**src/rtl/unified_mem_arb_pkg.sv**
```systemverilog
// Shared types for the unified-cache port arbiter: FSM states, requester ids
// and the load type used for every instruction fetch.
package unified_mem_arb_pkg;

   typedef enum logic [1:0] {
      IDLE,
      BUSY_I,
      BUSY_D
   } state_t;

   typedef enum logic {
      REQ_IF,
      REQ_D
   } req_id_t;

   localparam logic [2:0] LOAD_WORD = 3'b010;

endpackage

```
**src/rtl/unified_mem_arb_pick.sv**
```systemverilog
// Winner selection between fetch and data requesters, with a starvation
// streak that forces a fetch grant after STARVE_LIMIT data wins over a waiting fetch.
module unified_mem_arb_pick
   import unified_mem_arb_pkg::*;
#(
   parameter int STARVE_LIMIT = 4
) (
   input  logic    clk,
   input  logic    rst,
   input  logic    if_req,
   input  logic    d_req,
   input  logic    grant_en,
   output req_id_t winner
);

   localparam int CW = $clog2(STARVE_LIMIT + 1);
   localparam logic [CW-1:0] LIMIT = CW'(STARVE_LIMIT);

   logic [CW-1:0] r_streak;
   logic          w_starved;

   assign w_starved = (r_streak == LIMIT);

   always_comb begin
      winner = REQ_D;
      if (if_req && (!d_req || w_starved)) begin
         winner = REQ_IF;
      end
   end

   // The streak only counts data wins that actually made fetch wait.
   always_ff @(posedge clk) begin
      if (rst) begin
         r_streak <= '0;
      end else if (grant_en) begin
         if (winner == REQ_IF) begin
            r_streak <= '0;
         end else if (if_req && !w_starved) begin
            r_streak <= r_streak + 1'b1;
         end
      end
   end

endmodule

```
**src/rtl/unified_mem_arbiter.sv**
```systemverilog
// Shares the single unified-cache port between instruction fetch and load/store,
// keeping one transaction in flight and registering every response.
module unified_mem_arbiter
   import unified_mem_arb_pkg::*;
#(
   parameter int ADDR_WIDTH   = 16,
   parameter int DATA_WIDTH   = 32,
   parameter int STARVE_LIMIT = 4
) (
   input  logic                    clk,
   input  logic                    rst,
   input  logic                    if_req,
   input  logic [ADDR_WIDTH-1:0]   if_addr,
   output logic                    if_gnt,
   output logic                    if_rvalid,
   output logic [DATA_WIDTH-1:0]   if_rdata,
   input  logic                    d_req,
   input  logic                    d_we,
   input  logic [ADDR_WIDTH-1:0]   d_addr,
   input  logic [DATA_WIDTH-1:0]   d_wdata,
   input  logic [DATA_WIDTH/8-1:0] d_strobe,
   input  logic [2:0]              d_load_type,
   output logic                    d_gnt,
   output logic                    d_done,
   output logic [DATA_WIDTH-1:0]   d_rdata,
   output logic                    mem_req,
   output logic                    mem_we,
   output logic [ADDR_WIDTH-1:0]   mem_addr,
   output logic [DATA_WIDTH-1:0]   mem_wdata,
   output logic [DATA_WIDTH/8-1:0] mem_strobe,
   output logic [2:0]              mem_load_type,
   input  logic                    mem_ack,
   input  logic [DATA_WIDTH-1:0]   mem_rdata
);

   state_t                  r_state;
   logic                    r_mem_req;
   logic                    r_mem_we;
   logic [ADDR_WIDTH-1:0]   r_mem_addr;
   logic [DATA_WIDTH-1:0]   r_mem_wdata;
   logic [DATA_WIDTH/8-1:0] r_mem_strobe;
   logic [2:0]              r_mem_load_type;
   logic                    r_if_rvalid;
   logic [DATA_WIDTH-1:0]   r_if_rdata;
   logic                    r_d_done;
   logic [DATA_WIDTH-1:0]   r_d_rdata;

   req_id_t w_winner;
   logic    w_grant_en;
   logic    w_if_win;
   logic    w_d_win;

   assign w_grant_en = (r_state == IDLE) && (if_req || d_req);
   assign w_if_win   = w_grant_en && (w_winner == REQ_IF);
   assign w_d_win    = w_grant_en && (w_winner == REQ_D);

   unified_mem_arb_pick #(
      .STARVE_LIMIT (STARVE_LIMIT)
   ) u_pick (
      .clk      (clk),
      .rst      (rst),
      .if_req   (if_req),
      .d_req    (d_req),
      .grant_en (w_grant_en),
      .winner   (w_winner)
   );

   // Grants are combinational so a requester learns of acceptance in the same cycle.
   assign if_gnt        = w_if_win;
   assign d_gnt         = w_d_win;
   assign mem_req       = r_mem_req;
   assign mem_we        = r_mem_we;
   assign mem_addr      = r_mem_addr;
   assign mem_wdata     = r_mem_wdata;
   assign mem_strobe    = r_mem_strobe;
   assign mem_load_type = r_mem_load_type;
   assign if_rvalid     = r_if_rvalid;
   assign if_rdata      = r_if_rdata;
   assign d_done        = r_d_done;
   assign d_rdata       = r_d_rdata;

   // A reset mid-transaction simply forgets it; the fields stay put outside BUSY.
   always_ff @(posedge clk) begin
      if (rst) begin
         r_state         <= IDLE;
         r_mem_req       <= 1'b0;
         r_mem_we        <= 1'b0;
         r_mem_addr      <= '0;
         r_mem_wdata     <= '0;
         r_mem_strobe    <= '0;
         r_mem_load_type <= '0;
         r_if_rvalid     <= 1'b0;
         r_if_rdata      <= '0;
         r_d_done        <= 1'b0;
         r_d_rdata       <= '0;
      end else begin
         r_if_rvalid <= 1'b0;
         r_d_done    <= 1'b0;
         case (r_state)
            IDLE: begin
               if (w_if_win) begin
                  r_mem_req       <= 1'b1;
                  r_mem_we        <= 1'b0;
                  r_mem_addr      <= if_addr;
                  r_mem_wdata     <= '0;
                  r_mem_strobe    <= '0;
                  r_mem_load_type <= LOAD_WORD;
                  r_state         <= BUSY_I;
               end else if (w_d_win) begin
                  r_mem_req       <= 1'b1;
                  r_mem_we        <= d_we;
                  r_mem_addr      <= d_addr;
                  r_mem_wdata     <= d_wdata;
                  r_mem_strobe    <= d_strobe;
                  r_mem_load_type <= d_load_type;
                  r_state         <= BUSY_D;
               end
            end
            BUSY_I: begin
               if (mem_ack) begin
                  r_mem_req   <= 1'b0;
                  r_if_rvalid <= 1'b1;
                  r_if_rdata  <= mem_rdata;
                  r_state     <= IDLE;
               end
            end
            BUSY_D: begin
               if (mem_ack) begin
                  r_mem_req <= 1'b0;
                  r_d_done  <= 1'b1;
                  if (!r_mem_we) begin
                     r_d_rdata <= mem_rdata;
                  end
                  r_state <= IDLE;
               end
            end
            default: begin
               r_mem_req <= 1'b0;
               r_state   <= IDLE;
            end
         endcase
      end
   end

endmodule

```
**config.mk**
```make
export PLATFORM = asap7
export DESIGN_NAME = unified_mem_arbiter
export DESIGN_NICKNAME = d
export VERILOG_FILES = /design/src/rtl/unified_mem_arb_pkg.sv /design/src/rtl/unified_mem_arb_pick.sv /design/src/rtl/unified_mem_arbiter.sv
export SDC_FILE = /design/constraint.sdc
export NUM_CORES = 1
export LEC_CHECK = 0
export BUFFER_PORTS_ARGS = -buffer_cell BUFx2_ASAP7_75t_R
export CAP_MARGIN = 20
export CORE_MARGIN = 1.2
export CORE_UTILIZATION = 50
export CORNER = BC
export DETAILED_ROUTE_END_ITERATION = 12
export PLACE_DENSITY = 0.81
export SYNTH_ARGS = -nofsm -noshare
export SYNTH_HDL_FRONTEND = slang
export SYNTH_SLANG_ARGS = --single-unit
```
**constraint.sdc**
```tcl
# times in ps, capacitances in fF
create_clock -name clk -period 235 [get_ports clk]
set_input_delay 11.75 -clock clk [delete_from_list [all_inputs] [get_ports clk]]
set_output_delay 11.75 -clock clk [all_outputs]
set_load 2 [all_outputs]
```
Yosys cells after proc, flatten, opt, wreduce, memory -nomap -nowiden --
Index checks and enable logic that the tools add are counted.
Operators by class: div/mod/pow operators 0, magnitude comparators 0, add/subtract/negate cells 1, multiplexer cells 22, reductions and logical operators 20, equal/unequal tests 5, $mul 0, bitwise logic cells 3, shifts and indexed selects 0
Operators with widths (number):
- $mux 32 | 2
- $mux 16 | 2
- $mux 3 | 4
- $mux 4 | 2
- $reduce_and 2->1 | 4
- $mux 1 | 7
- $mux 2 | 3
- $reduce_or 2->1 | 3
- $logic_and 1x1->1 | 5
- $pmux 2 s2 | 1
- $reduce_bool 2->1 | 2
- $add 3x1->3 const B | 1
- $eq 3x3->1 const B | 1
- $ne 3x3->1 const B | 1
- $not 1->1 | 3
- $reduce_and 3->1 | 1
- $eq 2x1->1 const B | 1
- $eq 2x2->1 const B | 1
- $logic_not 1->1 | 2
- $logic_not 2->1 | 1
- $logic_or 1x1->1 | 2
- $ne 2x1->1 const B | 1
- $pmux 1 s2 | 1
Word-level totals: memories 0, memory bits (read-only) 0, word-level logic and storage cells 63, bits of input ports 109, output and inout port bits 125, register bits after elaboration 128, memory bits (writable) 0, bits in latches 0

Longest topological paths before layout --
Gate-level depths: netlist of run 1.
word-level depth 8, gate-level depth with buffers 7, mapped depth without buffers 4

Modules after synthesis --
A second synthesis of run 1 with hierarchy kept.
Second synthesis, totals: cells, all modules 701, area total of the unflattened synthesis 88.442 um2
Modules (own cells, without submodules):
- unified_mem_arbiter | area each 85.512 um2, instances 1, cells each 676
- unified_mem_arb_pick | area each 2.931 um2, instances 1, cells each 25

Least setup slack after synthesis of run 1 --
OpenSTA, ideal clock, no wires.
kind register to register, from reg r_state[1], to reg r_if_rdata[10], in the netlist if_rdata[10], required time 219.8 ps, arrival time 159.4 ps, period minus slack after synthesis 174.5 ps, setup slack 60.5 ps, cell stages (with the launch flop) 7, cell sequence DFFHQNx1 -> INVx1 -> OR3x1 -> BUFx3 -> BUFx3 -> NAND2x1 -> OA211x2
Between the ends: cells in the longest elaborated chain, start to end 2
RTL lines:
- start, declared | line unified_mem_arbiter.sv:36 | state_t r_state;
- start signal, assigned | line unified_mem_arbiter.sv:85 | r_state <= IDLE;
- start signal, assigned | line unified_mem_arbiter.sv:108 | r_state <= BUSY_I;
- start signal, assigned | line unified_mem_arbiter.sv:116 | r_state <= BUSY_D;
- $eq 2x1->1 | line unified_mem_arbiter.sv:99 | case (r_state)
- $reduce_and 2->1 (no source line)
- end signal, assigned | line unified_mem_arbiter.sv:123 | r_if_rdata <= mem_rdata;
- end, declared | line unified_mem_arbiter.sv:44 | logic [DATA_WIDTH-1:0] r_if_rdata;
Every way passes these cells. A chain may end at the register's enable or synchronous reset.

Worst setup path in the final report of run 1 --
from reg r_state[0], to reg r_mem_addr[10], in the netlist mem_addr[10]
Between the ends: cells in the longest elaborated chain, start to end 5, elaborated cells between the ends (all ways) 7, those cells by class mux (1); reduce/logical (6)
RTL lines:
- $logic_not 2->1 * | line unified_mem_arbiter.sv:53, unified_mem_arbiter.sv:99
- $logic_and 1x1->1 | line unified_mem_arbiter.sv:53 | assign w_grant_en = (r_state == IDLE) && (if_req || d_req);
- $logic_and 1x1->1 (on tied branches) | line unified_mem_arbiter.sv:54, unified_mem_arbiter.sv:55
- $reduce_bool 2->1 (no source line)
- $reduce_and 2->1 (no source line)
- end signal, assigned | line unified_mem_arbiter.sv:104 | r_mem_addr <= if_addr;
- end signal, assigned | line unified_mem_arbiter.sv:112 | r_mem_addr <= d_addr;
- end, declared | line unified_mem_arbiter.sv:39 | logic [ADDR_WIDTH-1:0] r_mem_addr;
Every way passes the cells marked *; elsewhere a longest branch is shown, timed or not.

==> flow_metrics.env, run 1 <==
export IMPL_fin_nets=1252
export IMPL_synthesis_yosys_warnings=1
export IMPL_netlist_top_cells_area="DFFHQNx1_ASAP7_75t_R (45%), OA211x2_ASAP7_75t_R (17%), OA21x2_ASAP7_75t_R (7.4%)"
export IMPL_worst_setup_hold_path_clk_slew_ps=11
export IMPL_grt_usage_pct=11.4
export IMPL_tritoncts_clock_tree="built"
export IMPL_final_hold_viols=0
export IMPL_slew_violations=0
export IMPL_worst_slack_placed_ps=28.6
export IMPL_route_vias_total=7871
export IMPL_synthDistinctLibCells=22
export IMPL_timing_critical_path_slowest_stage_cell="OA211x2_ASAP7_75t_R"
export IMPL_path_delay_family="compound AO/OA/AOI/OAI gates"
export IMPL_clock_sinks=128
export IMPL_number_of_buffer_and_inverter_stages_on_the_critical_path=2
export IMPL_fin_skew_ps=3.78
export IMPL_routed_via_density=6.30
export IMPL_finalWorstPathRequiredPeriod_ps=223
export IMPL_ys_seq_area_share_pct=45.1
export IMPL_number_of_antenna_cells_inserted=0
export IMPL_finalCritPeriodShare_pct=94.9
export IMPL_coreArea_um2=162
export IMPL_cp_dominant_cell_by_count="OA211x2_ASAP7_75t_R"
export IMPL_synth_ff_type="DFFHQNx1_ASAP7_75t_R"
export IMPL_timing_hold_ws_ps=2.47
export IMPL_floorplan_initialDensity_pct=51.0
export IMPL_unrepaired_setup_endpoints_after_global_routing="false"
export IMPL_globalplace_congestion=0.559
export IMPL_drc=0
export IMPL_root_buffer="BUFx4_ASAP7_75t_R"
export IMPL_placed_cells=947
export IMPL_area_growth_syn_to_layout_pct=52.5
export IMPL_synth_async_reset_ratio_pct=0
export IMPL_cp_slowest_stage_delay_ps=63
export IMPL_cts_htree_levels=4
export IMPL_final_area_um2=126
export IMPL_clock_path_buffers=2
export IMPL_worst_setup_path_type="flop to flop"
export IMPL_buffer_ports_inserted=233
export IMPL_setup_worst_path_start_class="flop"
export IMPL_synth_largest_area_cell="DFFHQNx1_ASAP7_75t_R"
export IMPL_grt_first_pass_wirelength_mm=3.42
export IMPL_critPathRequiredTime_ps=290
export IMPL_drtAntennaViolNets=0
export IMPL_setup_tns_final_ps=0
export IMPL_drive_gt1_share_pct=65.8
export IMPL_tightestPinTransition_ps=84.1
export IMPL_fmax_mhz=4480
export IMPL_holdCritPathClass="input pin to flop"
export IMPL_critical_path_peak_fanout=22
export IMPL_type_of_destination_of_the_critical_path="flop"
export IMPL_postSynthRegisterBits=128
export IMPL_setup_viol=0
export IMPL_synth_top_cell_area_share_pct=45.1
export IMPL_postLayoutCoreUtil_pct=77.8
export IMPL_clk_latency_ps=61
export IMPL_p_per_area_nw_per_um2=20800
export IMPL_critical_path_arrival_ps=278
export IMPL_path_depth=5
export IMPL_timing_max_slew_rel_slack_pct=73.7
export IMPL_row_count=47
export IMPL_dpl_instance_area_um2=99.8
export IMPL_path_cells="OA211x2, BUFx6f, OA21x2, OA211x2, BUFx2"
export IMPL_detailedRoute_firstPassIterationCount=4
export IMPL_finish_cell_count_without_fillers=1250
export IMPL_drv_cap=0
export IMPL_postRouteWirelength_mm=2.37
export IMPL_fp_dieW_um=15.3
export IMPL_syn_area_per_cell_um2=0.126
export IMPL_dieHeight_um=15.3
export IMPL_pin_count_of_the_biggest_net_entering_global_routing=61
export IMPL_max_vdd_ir_drop_mv=7.05
export IMPL_dieArea_um2=233
export IMPL_cts_buffers=17
export IMPL_p_leak_nw=80.0
export IMPL_wl_per_cell_um=1.90
export IMPL_power_mw=2.63
export IMPL_whs_path_depth=4
export IMPL_postSynthNetCount=766
export IMPL_status="completed"
export IMPL_place_detailed_hpwl_mm=1.35
export IMPL_synth_cells=657
export IMPL_first_global_vias=7092
export IMPL_worst_r2r_cell_count=5
export IMPL_top_level_ports=234
export IMPL_grt_overflow_total=0
export IMPL_netlist_area_um2=82.8
export IMPL_post_route_worst_setup_slack_ps=12.0
export IMPL_synth_most_common_cell="INVx1_ASAP7_75t_R"
export IMPL_drt_iter0_markers=175
export IMPL_commonest_cells_in_the_netlist="INVx1_ASAP7_75t_R (130), DFFHQNx1_ASAP7_75t_R (128), OA211x2_ASAP7_75t_R (121)"
==> routing by layer <==
metal / global-route usage (%) / wire (um) / vias up
M6: 0 / 0 / 0
M7: 0 / 0 / -
M5: 3.23 / 87 / 0
M3: 22.5 / 1170 / 587
M2: 23.6 / 751 / 4046
M1: - / - / 3127
M4: 6.59 / 357 / 111
==> kinds of logic after synthesis <==
logic type	Yosys count	share of synthesized area, %
DFF	128	45.1
AOI/OAI and AO/OA	188	25.3
and+or+nand+nor	155	16.8
buffers and inverters	185	12.7
adders and majority gates	1	0.158
==> cell usage in the layout, fill, tap and decap left out, drive strengths merged <==
master and n:
MAJ 1, OAI21 1, OR3 2, OR4 17
OR2 16, BUF 548, DFFHQN 128, INV 136
AND3 5, NAND2 66, OA211 121, OA21 60
AO33 1, AND4 2, AND2 3, AO21 5
NOR2 44
==> final timing paths <==
check | start | endpoint | slack (ps)
hold reg to reg | mem_wdata[4] | mem_wdata[4] | 53
hold / removal | d_wdata[11] | mem_wdata[11] | 2
setup reg to reg | r_state[0] | mem_addr[10] | 12
setup / recovery | r_state[0] | mem_addr[10] | 12
==> power by group <==
group	internal, mW	switching (mW)
registers	0.909	0.0386
logic	0.307	0.242
clock network	0.762	0.371
total	1.98	0.651
==> worst reg2reg max path, delay by kind of cell, from the launching register on <==
kind            cells  stage delay [ps]
compound gates      3              113
buf+inv             2               50
flops               1               54
==> cell type report <==
type / count / area [um^2]
timing repair buffer: 522 / 38.8
multi-input combinational: 344 / 35.1
sequential: 128 / 37.3
clock buffer: 26 / 6.12
fill: 648 / 36.1
clock inverter: 6 / 0.539
tap: 94 / 2.74
inverter: 130 / 5.70
==> state kept, by name, summed over array words and instances, names as in the netlist, 2 cells and up <==
register         flops
mem_strobe           4
r_state              2
d_rdata             32
if_rdata            32
mem_load_type        3
mem_addr            16
u_pick.r_streak      3
mem_wdata           32
==> what timing repair did <==
action	in CTS	in global routing
endpoints found under the setup margin	1	0
gates resized for setup	1	0
setup buffers	1	0
endpoints found under the hold margin	127	53
hold buffers	197	73
(Power assumes the default switching activity.)
==> run 2, diff against run 1 <==
--- a/config.mk
+++ b/config.mk
@@ -7,11 +7,14 @@
 export LEC_CHECK = 0
 export BUFFER_PORTS_ARGS = -buffer_cell BUFx2_ASAP7_75t_R
 export CAP_MARGIN = 20
+export CELL_PAD_IN_SITES_DETAIL_PLACEMENT = 1
+export CELL_PAD_IN_SITES_GLOBAL_PLACEMENT = 2
 export CORE_MARGIN = 1.2
-export CORE_UTILIZATION = 50
+export CORE_UTILIZATION = 31
 export CORNER = BC
 export DETAILED_ROUTE_END_ITERATION = 12
-export PLACE_DENSITY = 0.81
+export PLACE_DENSITY = 0.83
 export SYNTH_ARGS = -nofsm -noshare
 export SYNTH_HDL_FRONTEND = slang
 export SYNTH_SLANG_ARGS = --single-unit
+export TNS_END_PERCENT = 20
==> run 2 against run 1 <==
Net effect: highest routed layer unchanged; sequential share of layout area about the same; clock skew barely moved; critical endpoint is now mem_wdata[14]; global-route usage decreased by 2.9 points.
==> flow_metrics.env, run 2 (synthesis gave the netlist of run 1 again) <==
export IMPL_status="completed"
export IMPL_worst_setup_path_type="flop to flop"
export IMPL_routed_via_density=6.09
export IMPL_dpl_instance_area_um2=100
export IMPL_fin_nets=1252
export IMPL_cts_buffers=17
export IMPL_layout_cells_most_common="BUFx2_ASAP7_75t_R"
export IMPL_wl_per_cell_um=2.05
export IMPL_detail_route_wirelength_m2_um=998
export IMPL_root_buffer="BUFx4_ASAP7_75t_R"
export IMPL_place_detailed_hpwl_mm=1.58
export IMPL_fp_dieW_um=18.7
export IMPL_tritoncts_clock_tree="built"
export IMPL_cp_dominant_cell_by_count="OA211x2_ASAP7_75t_R"
export IMPL_whs_path_depth=4
export IMPL_top_level_ports=234
export IMPL_setup_viol=0
export IMPL_type_of_destination_of_the_critical_path="flop"
export IMPL_postRouteWirelength_mm=2.61
export IMPL_seqPwrFrac_pct=37.7
export IMPL_critPathRequiredTime_ps=290
export IMPL_first_global_vias=7200
export IMPL_final_area_um2=126
export IMPL_path_cells="OA211x2, BUFx6f, OA211x2, OA21x2"
export IMPL_pin_count_of_the_biggest_net_entering_global_routing=54
export IMPL_dieArea_um2=351
export IMPL_p_leak_nw=79.0
export IMPL_finalWorstPathRequiredPeriod_ps=217
export IMPL_drive_gt1_share_pct=65.8
export IMPL_final_hold_viols=0
export IMPL_rr_endpoint="mem_wdata[14]"
export IMPL_drt_iter0_markers=159
export IMPL_dieHeight_um=18.7
export IMPL_grt_first_pass_wirelength_mm=3.81
export IMPL_clock_sinks=128
export IMPL_holdPathEnd="mem_wdata[31]"
export IMPL_critical_path_arrival_ps=273
export IMPL_finalCritPeriodShare_pct=92.5
export IMPL_fmax_mhz=4600
export IMPL_grt_usage_pct=8.54
export IMPL_timing_hold_ws_ps=1.78
export IMPL_power_clock_fraction_pct=40.5
export IMPL_slew_violations=0
export IMPL_worstHoldStart="d_wdata[31]"
export IMPL_drc=0
export IMPL_setup_worst_path_start_class="flop"
export IMPL_number_of_buffer_and_inverter_stages_on_the_critical_path=1
export IMPL_setup_tns_final_ps=0
export IMPL_clk_latency_ps=61
export IMPL_timing_max_slew_rel_slack_pct=71.4
export IMPL_worst_setup_hold_path_clk_slew_ps=13
export IMPL_holdCritPathClass="input pin to flop"
export IMPL_power_frac_comb_pct=21.8
export IMPL_p_per_area_nw_per_um2=19900
export IMPL_critical_path_peak_fanout=35
export IMPL_worst_r2r_cell_count=4
export IMPL_max_vdd_ir_drop_mv=7.48
export IMPL_tightestPinTransition_ps=91.5
export IMPL_grt_overflow_total=0
export IMPL_switchingPower_mw=0.657
export IMPL_row_count=59
export IMPL_coreArea_um2=259
export IMPL_area_growth_syn_to_layout_pct=52.4
export IMPL_m3_length_mm=1.22
export IMPL_unrepaired_setup_endpoints_after_global_routing="false"
export IMPL_route_vias_total=7763
export IMPL_timing_rr_start="r_state[0]"
export IMPL_cts_htree_levels=4
export IMPL_internal_power_summed_over_all_cells_mw=1.85
export IMPL_buffer_ports_inserted=233
export IMPL_switch_share_pct=26.2
export IMPL_drv_cap=0
export IMPL_number_of_antenna_cells_inserted=0
export IMPL_floorplan_initialDensity_pct=32.0
export IMPL_globalplace_congestion=0.518
export IMPL_clock_path_buffers=2
export IMPL_drtAntennaViolNets=0
export IMPL_timing_critical_path_slowest_stage_cell="OA211x2_ASAP7_75t_R"
export IMPL_layout_common_cells="BUFx2_ASAP7_75t_R (505), INVx1_ASAP7_75t_R (129), DFFHQNx1_ASAP7_75t_R (128)"
export IMPL_path_delay_family="compound AO/OA/AOI/OAI gates"
export IMPL_fin_skew_ps=3.77
export IMPL_cp_slowest_stage_delay_ps=56
export IMPL_nFillCells=1920
export IMPL_detailedRoute_firstPassIterationCount=3
export IMPL_m4_wirelength_um=283
export IMPL_worst_r2r_setup_slack_ps=18
-- run 2: layout make-up --
| type | instances | area, um^2 | area share [%] |
|---|---|---|---|
| timing repair buffer | 522 | 38.8 | 30.7 |
| sequential | 128 | 37.3 | 29.6 |
| multi-input combinational | 344 | 35.1 | 27.8 |
| inverter | 130 | 5.70 | 4.52 |
| clock buffer | 24 | 5.13 | 4.07 |
| tap | 118 | 3.44 | 2.73 |
| clock inverter | 8 | 0.729 | 0.578 |
-- run 2: tightest hold or removal path, cell delays in order --
cell and delay [ps]:
BUFx2_ASAP7_75t_R 11, BUFx2_ASAP7_75t_R 12, OA211x2_ASAP7_75t_R 24, OA21x2_ASAP7_75t_R 16
-- run 2: through the flow --
stage	total power, mW	setup WS, ps	utilization, %	instances
global route	2.58	10.3	48.7	1274
global placement	1.40	31.2	38.8	970
CTS	2.49	17.1	46.8	1205
detailed placement	1.41	28.5	38.8	970
floorplan	1.28	60.5	-	657
finish	2.51	17.5	48.7	1274
-- run 2: routing by layer --
| layer | part of all wire, % | up-vias | global-route usage [%] |
|---|---|---|---|
| M1 | - | 3127 | - |
| M2 | 38 | 4062 | 18.6 |
| M3 | 47 | 466 | 16.2 |
| M4 | 11 | 108 | 4.49 |
| M5 | 4.3 | 0 | 2.58 |
| M6 | 0 | 0 | 0 |
| M7 | 0 | - | 0 |
-- run 2: how the worst max path moves through the flow --
stage,to,cells past startpoint,from
after floorplan,if_rdata[10],6,r_state[1]
after global placement,mem_wdata[5],4,r_state[0]
after detailed placement,mem_wdata[9],4,r_state[0]
after CTS,if_gnt,4,r_state[0]
after global routing,if_gnt,4,r_state[0]
final,mem_wdata[14],4,r_state[0]
-- run 2: power groups by stage --
stage               clock network [mW]  logic, mW  registers (mW)
floorplan                            0      0.316           0.966
global placement                     0      0.434           0.970
detailed placement                   0      0.435           0.970
CTS                               1.03      0.518           0.946
global route                      1.05      0.575           0.949
finish                            1.02      0.547           0.946
-- run 2: timing repair --
item,in CTS,in global routing
setup buffers,1,0
endpoints found under the setup margin,1,0
resized for setup,1,0
hold endpoints to repair,126,50
hold buffers,202,69
